**src/rtl/common.sv**
```systemverilog
// Shared definitions for the sequenced ALU: opcodes understood by the external
// 32-bit ALU, the sequencer state encoding, and a small opcode helper.
package common;

    localparam logic [2:0] ALU_NOP0 = 3'd0;
    localparam logic [2:0] ALU_ADD  = 3'd1;
    localparam logic [2:0] ALU_SUB  = 3'd2;
    localparam logic [2:0] ALU_AND  = 3'd3;
    localparam logic [2:0] ALU_OR   = 3'd4;
    localparam logic [2:0] ALU_XOR  = 3'd5;
    localparam logic [2:0] ALU_NOP6 = 3'd6;
    localparam logic [2:0] ALU_NOP7 = 3'd7;

    typedef enum logic [1:0] {
        IDLE = 2'd0,
        LO   = 2'd1,
        HI   = 2'd2,
        RESP = 2'd3
    } alu_seq_state_e;

    // Only the arithmetic opcodes chain the low-pass carry into the high pass.
    function automatic logic carry_chains(input logic [2:0] op);
        return (op == ALU_ADD) || (op == ALU_SUB);
    endfunction

endpackage

```
**src/rtl/alu_rr_arb.sv**
```systemverilog
// Two-requester round-robin arbiter; the pointer names the requester that
// wins a tie and moves past the winner only when a grant is taken.
module alu_rr_arb (
    input  logic       clk,
    input  logic       rst_n,
    input  logic [1:0] req,
    input  logic       advance,
    output logic [1:0] grant
);

    logic ptr_r;

    // Pointer holder first, then the other requester.
    always_comb begin
        grant = 2'b00;
        if (req[ptr_r]) begin
            grant[ptr_r] = 1'b1;
        end else if (req[~ptr_r]) begin
            grant[~ptr_r] = 1'b1;
        end else begin
            grant = 2'b00;
        end
    end

    // After an accept the requester that was not served gets priority.
    always_ff @(posedge clk or negedge rst_n) begin
        if (!rst_n) begin
            ptr_r <= 1'b0;
        end else if (advance) begin
            ptr_r <= grant[0];
        end
    end

endmodule

```
**src/rtl/alu_seq.sv**
```systemverilog
// Sequencer that time-shares one external 32-bit ALU between two requesters,
// running 64-bit operations as a low pass followed by a carry-chained high pass.
module alu_seq
    import common::*;
#(
    parameter bit WIDE_EN = 1'b1
) (
    input  logic          CLK,
    input  logic          N_RST,
    input  logic [1:0]    REQ_VALID,
    output logic [1:0]    REQ_READY,
    input  logic [5:0]    REQ_OP,
    input  logic [127:0]  REQ_A,
    input  logic [127:0]  REQ_B,
    input  logic [1:0]    REQ_WIDE,
    output logic          RSP_VALID,
    input  logic          RSP_READY,
    output logic          RSP_ID,
    output logic [63:0]   RSP_OUT,
    output logic          RSP_Z,
    output logic          RSP_C,
    output logic          RSP_N,
    output logic [31:0]   ALU_A,
    output logic [31:0]   ALU_B,
    output logic [2:0]    ALU_OP,
    output logic          ALU_C_IN,
    input  logic [31:0]   ALU_OUT,
    input  logic          ALU_Z,
    input  logic          ALU_C,
    input  logic          ALU_N
);

    alu_seq_state_e state_r;
    logic [1:0]     grant_s;
    logic           accept_s;
    logic           sel_s;
    logic           wide_s;
    logic [2:0]     op_s;
    logic [63:0]    a_s;
    logic [63:0]    b_s;
    logic [2:0]     op_r;
    logic           wide_r;
    logic [31:0]    a_hi_r;
    logic [31:0]    b_hi_r;
    logic [31:0]    lo_out_r;
    logic           lo_z_r;

    alu_rr_arb u_arb (
        .clk     (CLK),
        .rst_n   (N_RST),
        .req     (REQ_VALID),
        .advance (accept_s),
        .grant   (grant_s)
    );

    // Grant is offered only while idle and out of reset.
    always_comb begin
        if ((state_r == IDLE) && N_RST) begin
            REQ_READY = grant_s;
        end else begin
            REQ_READY = 2'b00;
        end
    end

    // Select the winning requester's fields.
    always_comb begin
        accept_s = |(REQ_VALID & REQ_READY);
        sel_s    = REQ_READY[1];
        if (sel_s) begin
            op_s   = REQ_OP[5:3];
            a_s    = REQ_A[127:64];
            b_s    = REQ_B[127:64];
            wide_s = REQ_WIDE[1] & WIDE_EN;
        end else begin
            op_s   = REQ_OP[2:0];
            a_s    = REQ_A[63:0];
            b_s    = REQ_B[63:0];
            wide_s = REQ_WIDE[0] & WIDE_EN;
        end
    end

    // Sequencer FSM; ALU drive and response are registered so each pass sees stable operands.
    always_ff @(posedge CLK or negedge N_RST) begin
        if (!N_RST) begin
            state_r   <= IDLE;
            op_r      <= ALU_NOP0;
            wide_r    <= 1'b0;
            a_hi_r    <= 32'h0;
            b_hi_r    <= 32'h0;
            lo_out_r  <= 32'h0;
            lo_z_r    <= 1'b0;
            RSP_VALID <= 1'b0;
            RSP_ID    <= 1'b0;
            RSP_OUT   <= 64'h0;
            RSP_Z     <= 1'b0;
            RSP_C     <= 1'b0;
            RSP_N     <= 1'b0;
            ALU_A     <= 32'h0;
            ALU_B     <= 32'h0;
            ALU_OP    <= ALU_NOP0;
            ALU_C_IN  <= 1'b0;
        end else begin
            case (state_r)
                IDLE: begin
                    if (accept_s) begin
                        state_r  <= LO;
                        op_r     <= op_s;
                        wide_r   <= wide_s;
                        a_hi_r   <= a_s[63:32];
                        b_hi_r   <= b_s[63:32];
                        RSP_ID   <= sel_s;
                        ALU_A    <= a_s[31:0];
                        ALU_B    <= b_s[31:0];
                        ALU_OP   <= op_s;
                        ALU_C_IN <= (op_s == ALU_SUB);
                    end
                end
                LO: begin
                    lo_out_r <= ALU_OUT;
                    lo_z_r   <= ALU_Z;
                    if (wide_r) begin
                        state_r  <= HI;
                        ALU_A    <= a_hi_r;
                        ALU_B    <= b_hi_r;
                        ALU_C_IN <= carry_chains(op_r) & ALU_C;
                    end else begin
                        state_r   <= RESP;
                        RSP_VALID <= 1'b1;
                        RSP_OUT   <= {32'h0, ALU_OUT};
                        RSP_Z     <= ALU_Z;
                        RSP_C     <= ALU_C;
                        RSP_N     <= ALU_N;
                        ALU_A     <= 32'h0;
                        ALU_B     <= 32'h0;
                        ALU_OP    <= ALU_NOP0;
                        ALU_C_IN  <= 1'b0;
                    end
                end
                HI: begin
                    state_r   <= RESP;
                    RSP_VALID <= 1'b1;
                    RSP_OUT   <= {ALU_OUT, lo_out_r};
                    RSP_Z     <= lo_z_r & ALU_Z;
                    RSP_C     <= ALU_C;
                    RSP_N     <= ALU_N;
                    ALU_A     <= 32'h0;
                    ALU_B     <= 32'h0;
                    ALU_OP    <= ALU_NOP0;
                    ALU_C_IN  <= 1'b0;
                end
                RESP: begin
                    if (RSP_READY) begin
                        state_r   <= IDLE;
                        RSP_VALID <= 1'b0;
                    end
                end
                default: begin
                    state_r   <= IDLE;
                    RSP_VALID <= 1'b0;
                end
            endcase
        end
    end

endmodule
```
**config.mk**
```make
export PLATFORM = asap7
export DESIGN_NAME = alu_seq
export DESIGN_NICKNAME = d
export VERILOG_FILES = /design/src/rtl/common.sv /design/src/rtl/alu_rr_arb.sv /design/src/rtl/alu_seq.sv
export SDC_FILE = /design/constraint.sdc
export NUM_CORES = 1
export LEC_CHECK = 0
export BUFFER_PORTS_ARGS = -buffer_cell BUFx2_ASAP7_75t_R
export CAP_MARGIN = 20
export CORE_UTILIZATION = 50
export CORNER = BC
export CTS_CLUSTER_DIAMETER = 20
export CTS_CLUSTER_SIZE = 14
export DETAILED_ROUTE_END_ITERATION = 7
export PLACE_DENSITY_LB_ADDON = 0.1
export SLEW_MARGIN = 5
export SYNTH_ARGS = -nofsm -noshare
export SYNTH_HDL_FRONTEND = slang
export SYNTH_SLANG_ARGS = --single-unit
```
**constraint.sdc**
```tcl
# times in ps, capacitances in fF
create_clock -name CLK -period 267 [get_ports CLK]
set_clock_uncertainty 15 [all_clocks]
set_input_delay 26.7 -clock CLK [delete_from_list [all_inputs] [get_ports CLK]]
set_output_delay 26.7 -clock CLK [all_outputs]
set_load 5 [all_outputs]
```
==> Yosys cells after proc, flatten, opt, wreduce, memory -nomap -nowiden <==
Index checks and enable logic that the tools add are counted.
Widths: inputs -> output; s select.
{ "word_totals": {"reg_bits": 241, "in_bits": 304, "output_inout_bits": 139, "elab_cells": 92} }
{ "op_classes": {"n_lt_le_gt_ge": 4, "eq_ne": 9, "mux": 42, "n_bitwise": 4, "reduce_logical": 15} }
{ "ops": {"columns": ["cell", "count"], "rows": [
  ["$mux 64", 3],
  ["$pmux 32 s3", 2],
  ["$mux 32", 4],
  ["$pmux 64 s2", 1],
  ["$mux 1", 15],
  ["$mux 2", 5],
  ["$mux 3", 3],
  ["$pmux 3 s3", 1],
  ["$pmux 2 s4", 1],
  ["$reduce_and 2->1", 4],
  ["$eq 3x2->1 const B", 2],
  ["$ne 2x2->1 const B", 3],
  ["$pmux 1 s2", 3],
  ["$pmux 1 s3", 2],
  ["$reduce_and 3->1", 2],
  ["$reduce_bool 3->1", 2],
  ["$eq 2x2->1 const B", 2],
  ["$lt 1x2->1 const B", 2],
  ["$eq 3x1->1 const B", 1],
  ["$logic_and 1x1->1", 3],
  ["$and 1x1->1", 2],
  ["$and 2x2->2", 1],
  ["$demux 1 s1", 2],
  ["$eq 2x1->1 const B", 1],
  ["other kinds (6)", 7]
]} }

==> Depth between registers and ports, before layout <==
Gate-level depths: netlist of run 1.
{ "depth": {"ltp_word": 12, "depth_mapped": 8, "mapped_depth_nobuf": 6} }

==> Cells and area by module <==
Synthesis of run 1 repeated with hierarchy kept, for this count alone.
{ "unflattened": {"hier_cells": 1319, "area_unflattened_um2": 183.518} }
{ "modules_own_cells": {"columns": ["mod", "n_inst", "cells_per_inst", "area_each_um2", "seq_area_each_um2"], "rows": [
  ["alu_seq", 1, 1312, 182.629, 90.979],
  ["alu_rr_arb", 1, 7, 0.889, 0.379]
]} }

==> Least setup slack after synthesis of run 1 <==
OpenSTA, ideal clock, no wires.
{ "synth_path": {"path_kind": "reg-to-reg", "from": "register state_r[1]", "to": "register a_hi_r[10]", "setup_ps": 14.7, "t_arrival_ps": 181.5, "required_time_ps": 237.3, "setup_slack_ps": 55.9, "path_stages_with_launch": 8, "path_buffers": 2, "period_less_slack_ps": 211.1, "path_cell_list": "DFFASRHQNx1 -> AND3x1 -> OA211x2 -> BUFx6f -> BUFx2 -> AND2x2 -> OR3x1 -> OA21x2"} }
{ "synth_between": {"elab_chain_cells": 6, "elab_cells_between_ends": 7, "cone_classes": "mux (2); bitwise (1); reduce/logical (4)"} }
{ "synth_lines": {"columns": ["item", "line_no", "rtl"], "rows": [
  ["start: declaration", "alu_seq.sv:33", "alu_seq_state_e state_r;"],
  ["start signal: assignment", "alu_seq.sv:85", "state_r <= IDLE;"],
  ["start signal: assignment", "alu_seq.sv:106", "state_r <= LO;"],
  ["start signal: assignment", "alu_seq.sv:122", "state_r <= HI;"],
  ["$logic_not 2->1 (*)", "alu_seq.sv:58, alu_seq.sv:103", null],
  ["$logic_and 1x1->1", "alu_seq.sv:58", "if ((state_r == IDLE) && N_RST) begin"],
  ["$mux 2", "alu_seq.sv:58", null],
  ["$and 2x2->2", "alu_seq.sv:67", "accept_s = |(REQ_VALID & REQ_READY);"],
  ["$reduce_or 2->1", "alu_seq.sv:67", null],
  ["$reduce_and 2->1 (no line)", null, null],
  ["end signal: assignment", "alu_seq.sv:109", "a_hi_r <= a_s[63:32];"],
  ["end: declaration", "alu_seq.sv:43", "logic [31:0] a_hi_r;"]
]} }
Mark *: on every way between the ends. The rest lies on a longest branch, timed or not.
A chain may end at the register's enable or synchronous reset.

==> Worst setup path in the final report of run 1 <==
{ "layout_path": {"from": "register state_r[0]", "to": "register b_hi_r[8]"} }
{ "layout_between": {"elab_chain_cells": 6, "elab_cells_between_ends": 7, "cone_classes": "mux (2); bitwise (1); reduce/logical (4)"} }
{ "layout_lines": {"columns": ["item", "line_no", "rtl"], "rows": [
  ["$logic_not 2->1 (*)", "alu_seq.sv:58, alu_seq.sv:103", null],
  ["$logic_and 1x1->1", "alu_seq.sv:58", null],
  ["$mux 2", "alu_seq.sv:58", null],
  ["$and 2x2->2", "alu_seq.sv:67", null],
  ["$reduce_or 2->1", "alu_seq.sv:67", null],
  ["$reduce_and 2->1 (no line)", null, null],
  ["end signal: assignment", "alu_seq.sv:110", "b_hi_r <= b_s[63:32];"],
  ["end: declaration", "alu_seq.sv:44", "logic [31:0] b_hi_r;"]
]} }
Marked as above.

==> results of run 1 <==
-- worst max-delay path, stage by stage (launching register included) --
cell,delay (ps)
DFFASRHQNx1,52
AND3x4,29
OA211x2,32
BUFx3,21
BUFx6f,20
AND2x2,27
OR3x1,22
OA21x2,14
BUFx2,14
-- flip-flops by register name, summed over array words and instances (netlist names) --
name and cells:
a_hi_r 32, RSP_N 1, wide_r 1, u_arb.ptr_r 1, RSP_Z 1, RSP_OUT 64, ALU_C_IN 1, lo_z_r 1
b_hi_r 32, ALU_B 32, RSP_VALID 1, op_r 3, ALU_A 32, state_r 2, lo_out_r 32, ALU_OP 3
RSP_C 1, RSP_ID 1
-- how the worst max path moves through the flow --
stage	startpoint	end	slack, ps	cells after the start
after floorplan	state_r[1]	a_hi_r[10]	56	7
after global placement	state_r[1]	b_hi_r[6]	35	6
after detailed placement	state_r[1]	b_hi_r[8]	33	6
after CTS	state_r[0]	REQ_READY[1]	3	4
after global routing	state_r[0]	ALU_A[22]	-7	9
final	state_r[0]	b_hi_r[8]	-4	8
-- per-stage QoR --
| step | setup WS (ps) | total power [mW] | cell area (µm²) |
|---|---|---|---|
| after floorplan | 55.9 | 7.08 | 198 |
| after global placement | 35.4 | 7.97 | 231 |
| after detailed placement | 33.2 | 8.02 | 231 |
| after CTS | 2.54 | 9.35 | 266 |
| after global routing | -7.05 | 10.2 | 305 |
| final | -3.93 | 9.96 | 305 |
-- logic make-up after synthesis --
| group | Yosys count | synth area share, % |
|---|---|---|
| AOI/OAI and AO/OA | 412 | 23.9 |
| xor gates and xnor gates | 2 | 0.171 |
| buffers and inverters | 251 | 7.91 |
| DFF | 241 | 48.6 |
| other | 1 | 0.0233 |
| and+or+nand+nor | 412 | 19.4 |
-- final cells by class --
class | instances | share of cell area, %
timing repair buffer | 1418 | 34.8
multi-input combinational | 826 | 26.9
inverter | 148 | 2.16
tie | 241 | 3.46
timing repair inverter | 1 | 0.0287
clock buffer | 21 | 1.13
clock inverter | 2 | 0.129
tap | 142 | 1.36
sequential | 241 | 30.0
-- metal layers --
layer,wire length (µm),part of all wire (%)
M7,8,0.12
M6,0,0
M5,397,6.0
M4,1000,15
M3,3410,51
M2,1850,28
-- cells in the mapped netlist, drive strengths merged, types with 32 or more instances --
| master | n | share of area [%] |
|---|---|---|
| OA211 | 34 | 2.1 |
| INV | 148 | 3.5 |
| NOR2 | 102 | 4.8 |
| AOI22 | 65 | 5.0 |
| NAND2 | 166 | 7.8 |
| DFFASRHQN | 241 | 49 |
| AO21 | 109 | 5.1 |
| OR3 | 66 | 3.1 |
| BUF | 103 | 4.5 |
| AND2 | 68 | 3.2 |
| AO32 | 32 | 2.0 |
| OA21 | 132 | 7.2 |
| AOI21 | 34 | 2.1 |
-- power by group --
group	internal [mW]	switching, mW
sequential	2.46	0.518
combinational	3.04	3.15
clock	0.339	0.453
total	5.84	4.12
-- what timing repair did --
item | CTS | global route
pin swaps | 1 | 3
endpoints found under the hold margin | 356 | 254
resized for setup | 6 | 19
gates cloned | 0 | 3
hold buffers | 423 | 507
endpoints found under the setup margin | 2 | 11
setup buffers | 2 | 8
==> run metrics, run 1 <==
Fill cells=1,393; max-cap violations=0; Num CTS Buffers=21; first-pass GRT wire length=8.03 mm; Die Width=21.4 µm; largest net degree at the start of global routing=127; HPWL after DPL=about 3.4 mm; yosys warns=1; Synth Instances=1,319; final setup fails=6; Fin Hold WS=-7.53 ps; Unique masters post-synth=31; kind of critical path=flop to flop; M3 global-route usage=27.1%; Placer Congestion=0.567; Primary FF master, synth=DFFASRHQNx1; core footprint=371 µm²; Ant. Diodes=0; Clock Sinks=241; placed cell count=2,075; Worst Slack Setup Final=-3.93 ps; Worst Hold End=ALU_A[15]; vias in the first global route=15,980; Multi-input gate area=82.0 µm²; Final #Nets=~3,200; I/O Pins=443; Sum Neg Setup Slack=-11.8 ps; share of cells above drive strength 1=between 50% and 60%; crit path max fanout=32; WL/cell=2.19 µm; Die H=around 21 µm; Hold/Removal Path Class=input port to flop; leakage power=161 nW; min-delay src=REQ_A[15]; H-Tree Level Count=1; worst slew pin tran=294 ps; grt M4 use=4.85%; DR iter-0 viols=between 500 and 600; r2r setup slk=-4 ps; count of state elements after synthesis=241; asr flop ratio synth=100%; Rows=a little over 70; final slew viol count=0; reg2reg start=state_r[0]; FF-to-FF End=b_hi_r[8]; CTS max path bufs=3; 1st-pass router iterations=5; die area=between 400 and 500 µm²; starting density of the core=50.7%; M2 usage=29.5%; crit start category=flop; most frequent cells in the layout=BUFx2 (1,369), DFFASRHQNx1 (241), TIEHIx1 (241); crit path time final=271 ps; CTS clk-pin slew, worst paths=15 ps; RSZ-0062 raised after global routing=true; final wirelength=6.67 mm; DRC=0; most common cell after layout, fill and taps aside=BUFx2; GRT Max-Usage Layer=M2; total number of vias=between 20,000 and 25,000; GRT overflow=0; Power per Cell Area=32,700 nW/µm²; CTS tree=built; Max Freq=approximately 3.7 GHz; reg2reg path depth=8; final cell count without fillers=3,040; I/O Buffers=442; Post-Syn Area=188 µm²; clock root buffer=BUFx4; Final Hold Fails=26; slew margin rel.=8.14%; outcome=finished, violations left; Hold Path Depth=6; Worst-Skew Late Latency=72 ps; crit path DAT=324 ps; Final period util=101%; area grow syn2layout=62.1%; worst path required time=320 ps; sequential area share after synthesis=around 49%; post-layout util=82.2%; Reg area=between 90 and 100 µm²; average cell area after synthesis=0.142 µm²; Vias per Instance=about 6.7; worst vdd ir=14.1 mV; post-route ant nets=0; CP Capture Type=flop; gr usage total=13.4%; failing checks=negative hold slack, negative setup slack
Power figures use the tool's default switching activity.
==> run 2: changes to the inputs <==
- CORE_UTILIZATION: 50 -> 53
- GPL_TIMING_DRIVEN: not set -> 1
- clock period: 267 -> 284 ps (I/O delays scaled with it)
==> run metrics, run 2 (synthesis gave the netlist of run 1 again) <==
outcome=finished, violations left; failing checks=negative hold slack, max-slew violations, negative setup slack; CP most frequent cell=BUFx2; CP top delay family=simple AND/OR/NAND/NOR gates; CTS clk-pin slew, worst paths=approximately 15 ps; share of cells above drive strength 1=a little under 60%; final slew viol count=57; sequential share of power=approximately 28%; crit path max fanout=roughly 140; I/O Buffers=442; Largest Register=RSP_OUT; CTS max path bufs=3; Final period util=135%; Num CTS Buffers=21; Int Pwr=5.82 mW; Worst Slack Setup Final=-98.2 ps; max-cap violations=0; Hold/Removal Path Class=input port to async pin; GRT overflow=0; worst vdd ir=approximately 14 mV; largest net degree at the start of global routing=roughly 140; worst path bufs/invs=4; max reg flops=64; crit path DAT=434 ps; Max Freq=approximately 2.6 GHz; Rows=69; most frequent cells in the layout=BUFx2 (1,352), DFFASRHQNx1 (241), TIEHIx1 (241); slew margin rel.=-25.3%; total power=9.86 mW; total number of vias=20,511; gr usage total=between 10% and 20%; DR iter-0 viols=394; Final Hold Fails=2; crit start category=flop; RSZ-0062 raised after global routing=true; switch share=41.0%; vias in the first global route=16,039; area grow syn2layout=61.6%; Ant. Diodes=0; Final #Nets=3,176; post-route ant nets=0; Die H=around 21 µm; dpl ws=between 30 and 40 ps; DRC=0; CP Capture Type=flop; Worst path depth=9; Worst path max stage delay=~50 ps; Sum Neg Setup Slack=-4036 ps; Vias per Instance=6.82; HPWL after DPL=approximately 3.3 mm; reg2reg path depth=9; final wirelength=6.81 mm; WL/cell=~2.3 µm; Worst-Skew Late Latency=70 ps; 1st-pass router iterations=4; slowest stage cell, crit path=NAND2x1; core footprint=350 µm²; Power per Cell Area=32,500 nW/µm²; kind of critical path=flop to flop; Comb power frac=around 64%; worst slew pin tran=between 400 and 500 ps; starting density of the core=53.7%; I/O Pins=443; crit path cell chain=AND3x4, NAND3x2, BUFx24, NAND2x1, BUFx2, AO21x1, BUFx2, AOI22x1, BUFx2; first-pass GRT wire length=7.99 mm; most common cell after layout, fill and taps aside=BUFx2; Placer Congestion=0.575; Die Width=~21 µm; CTS tree=built; H-Tree Level Count=1; final setup fails=85; clock root buffer=BUFx4; NetSw=4.04 mW; die area=434 µm²; crit path time final=382 ps; leakage power=~160 nW; Clock Power Share=7.5%; Clock Sinks=241; Fin Hold WS=-0.466 ps; worst path required time=336 ps
[run 2: path summary, 6_finish.rpt]
check                            from         end  slack (ps)
max                        state_r[0]    ALU_B[4]         -98
min                             N_RST  a_hi_r[31]        -0.5
max reg2reg                state_r[0]    ALU_B[4]         -98
min reg2reg                  ALU_C_IN    ALU_C_IN          24
max in group asynchronous       N_RST   ALU_A[19]         187
min in group CLK           REQ_B[106]  b_hi_r[10]           4
[run 2: worst register-to-register path, stage by stage (launching register included)]
cell	delay [ps]
DFFASRHQNx1	48
AND3x4	25
NAND3x2	13
BUFx24	27
NAND2x1	177
BUFx2	22
AO21x1	13
BUFx2	15
AOI22x1	9
BUFx2	17
[run 2: per-layer routing]
| metal | wire [µm] | vias up | track usage [%] |
|---|---|---|---|
| M1 | - | 7222 | - |
| M2 | 1790 | 10561 | 31.0 |
| M3 | 3570 | 2366 | 28.5 |
| M4 | 1070 | 358 | 4.93 |
| M5 | 370 | 2 | 4.42 |
| M6 | 0 | 2 | 0 |
| M7 | 3 | - | 0 |
[run 2: power groups by stage]
stage          logic [mW]  registers [mW]  clock network [mW]
6_report             6.31            2.81               0.738
3_5_place_dp         4.76            2.80                   0
4_1_cts              5.30            2.77               0.731
5_1_grt              6.48            2.84               0.769
3_3_place_gp         4.72            2.79                   0
2_1_floorplan        3.91            2.75                   0
[run 2: what timing repair did]
action / 4_1_cts / 5_1_grt
pin swaps: 1 / 3
gates resized for setup: 5 / 15
cloned: 0 / 2
endpoints found under the setup margin: 2 / 2
setup buffers: 2 / 6
hold buffers: 423 / 490
endpoints found under the hold margin: 480 / 378
[run 2: cell type report]
class                      count  area, µm²
inverter                     148       6.55
tap                          138       4.02
clock buffer                  21       3.46
clock inverter                 1      0.321
sequential                   241       91.4
multi-input combinational    826       82.4
timing repair buffer        1393        105
tie                          241       10.5
fill                        1233       46.4
[run 2: through the flow]
stage	area, µm²	cells	util, %
3_5_place_dp	231	2065	66.0
3_3_place_gp	231	2065	66.0
4_1_cts	266	2512	76.0
6_report	304	3009	86.8
5_1_grt	304	3009	86.8
2_1_floorplan	198	1559	-
==> run 3: changes to the inputs <==
- GPL_TIMING_DRIVEN: 1 -> 0
==> run metrics, run 3 (synthesis gave the netlist of run 1 again) <==
outcome=completed; CTS clk-pin slew, worst paths=14 ps; Final period util=96.7%; worst path required time=325 ps; most common cell after layout, fill and taps aside=BUFx2; CP top delay family=buffers and inverters; CP Capture Type=flop; slowest stage cell, crit path=DFFASRHQNx1; H-Tree Level Count=1; core footprint=350 µm²; max-cap violations=0; total number of vias=21,467; worst vdd ir=between 10 and 15 mV; Multi-input gate area=81.9 µm²; final slew viol count=0; first-pass GRT wire length=8.51 mm; clock root buffer=BUFx4; crit path cell chain=BUFx3, XNOR2x2, INVx1, BUFx2, BUFx2, AO21x1, BUFx2, AOI22x1, BUFx2; Final Cell Area=308 µm²; share of cells above drive strength 1=between 50% and 60%; largest net degree at the start of global routing=78; Ant. Diodes=0; max reg flops=64; Max Freq=3.64 GHz; area grow syn2layout=64.1%; Final Hold Fails=0; die area=around 430 µm²; placed cell areas=around 240 µm²; RSZ-0062 raised after global routing=false; crit start category=flop; Worst-Skew Late Latency=74 ps; final cell count without fillers=3,099; Worst path max stage delay=46 ps; GRT overflow=0; placed cell count=2,142; CP most frequent cell=BUFx2; Hold/Removal Path Class=input port to flop; Vias per Instance=about 6.9; I/O Pins=443; Die H=20.8 µm; Die Width=20.8 µm; Power per Cell Area=32,500 nW/µm²; leakage power=163 nW; Placer Congestion=0.583; Reg area=91.4 µm²; Fill cells=1,147; Final #Nets=3,265; vias in the first global route=16,783; I/O Buffers=442; Rows=69; crit path max fanout=10; 1st-pass router iterations=4; total power=roughly 10 mW; WL/cell=2.37 µm; HPWL after DPL=3.88 mm; CTS tree=built; final setup fails=0; final wirelength=approximately 7.3 mm; r2r setup slk=9 ps; post-route ant nets=0; starting density of the core=53.7%; slew margin rel.=43.0%; crit path time final=275 ps; gr usage total=15.2%; worst path bufs/invs=6; crit path DAT=316 ps; DR iter-0 viols=approximately 500; most frequent cells in the layout=BUFx2 (1,440), DFFASRHQNx1 (241), TIEHIx1 (241); kind of critical path=flop to flop; Num CTS Buffers=21; Clock Sinks=241; DRC=0; worst slew pin tran=182 ps; Largest Register=RSP_OUT; CTS max path bufs=3
-- run 3: area by class of cell --
type | count | area share (%)
plain buffers | 102 | 2.68
repair buffers | 1380 | 33.0
multi-input cells | 826 | 26.6
flip-flops and latches | 241 | 29.6
inverters | 148 | 2.11
tie cells | 241 | 3.42
clock inverters | 2 | 0.128
clock buffers | 21 | 1.12
well taps | 138 | 1.31
-- run 3: metal layers --
metal / up-vias / track usage (%) / routed length (µm)
M1: 7402 / - / -
M2: 11053 / 32.4 / 1920
M3: 2596 / 31.4 / 3820
M4: 404 / 5.51 / 1170
M5: 8 / 5.33 / 416
M6: 4 / 0 / 2
M7: - / 0 / 6
-- run 3: per-stage QoR --
step | setup slack, ps | util, % | hold slack (ps) | setup TNS [ps]
floorplan | 72.9 | - | -3.50 | 0
global placement | -300 | 67.0 | 23.2 | -55524
detailed placement | -50.1 | 67.3 | 18.3 | -5544
CTS | 2.47 | 77.8 | -63.1 | 0
global route | 1.57 | 88.1 | 0.624 | 0
finish | 9.44 | 88.1 | 1.95 | 0
-- run 3: final timing paths --
path                             from  depth (start not counted)          to
setup / recovery           state_r[1]                          9   ALU_A[25]
hold / removal                  ALU_C                          7    ALU_C_IN
setup reg to reg           state_r[1]                          9   ALU_A[25]
hold reg to reg              ALU_C_IN                          1    ALU_C_IN
max in group asynchronous       N_RST                          8   a_hi_r[7]
min in group asynchronous       N_RST                          5  RSP_OUT[7]
-- run 3: tightest hold or removal path, stage by stage --
cell and delay (ps):
BUFx2 11, BUFx2 12, BUFx2 13, AND3x1 11, INVx1 4, OA21x2 14
AOI22x1 7
-- run 3: what timing repair did --
| action | CTS | global route |
|---|---|---|
| gates cloned | 2 | 0 |
| pin swaps | 1 | 1 |
| setup buffers | 3 | 0 |
| hold buffers | 439 | 491 |
| endpoints found under the hold margin | 481 | 288 |
| endpoints found under the setup margin | 2 | 10 |
-- run 3: power by group --
part | internal, mW | switching, mW
Sequential | 2.31 | 0.504
Clock | 0.319 | 0.430
Combinational | 3.24 | 3.22
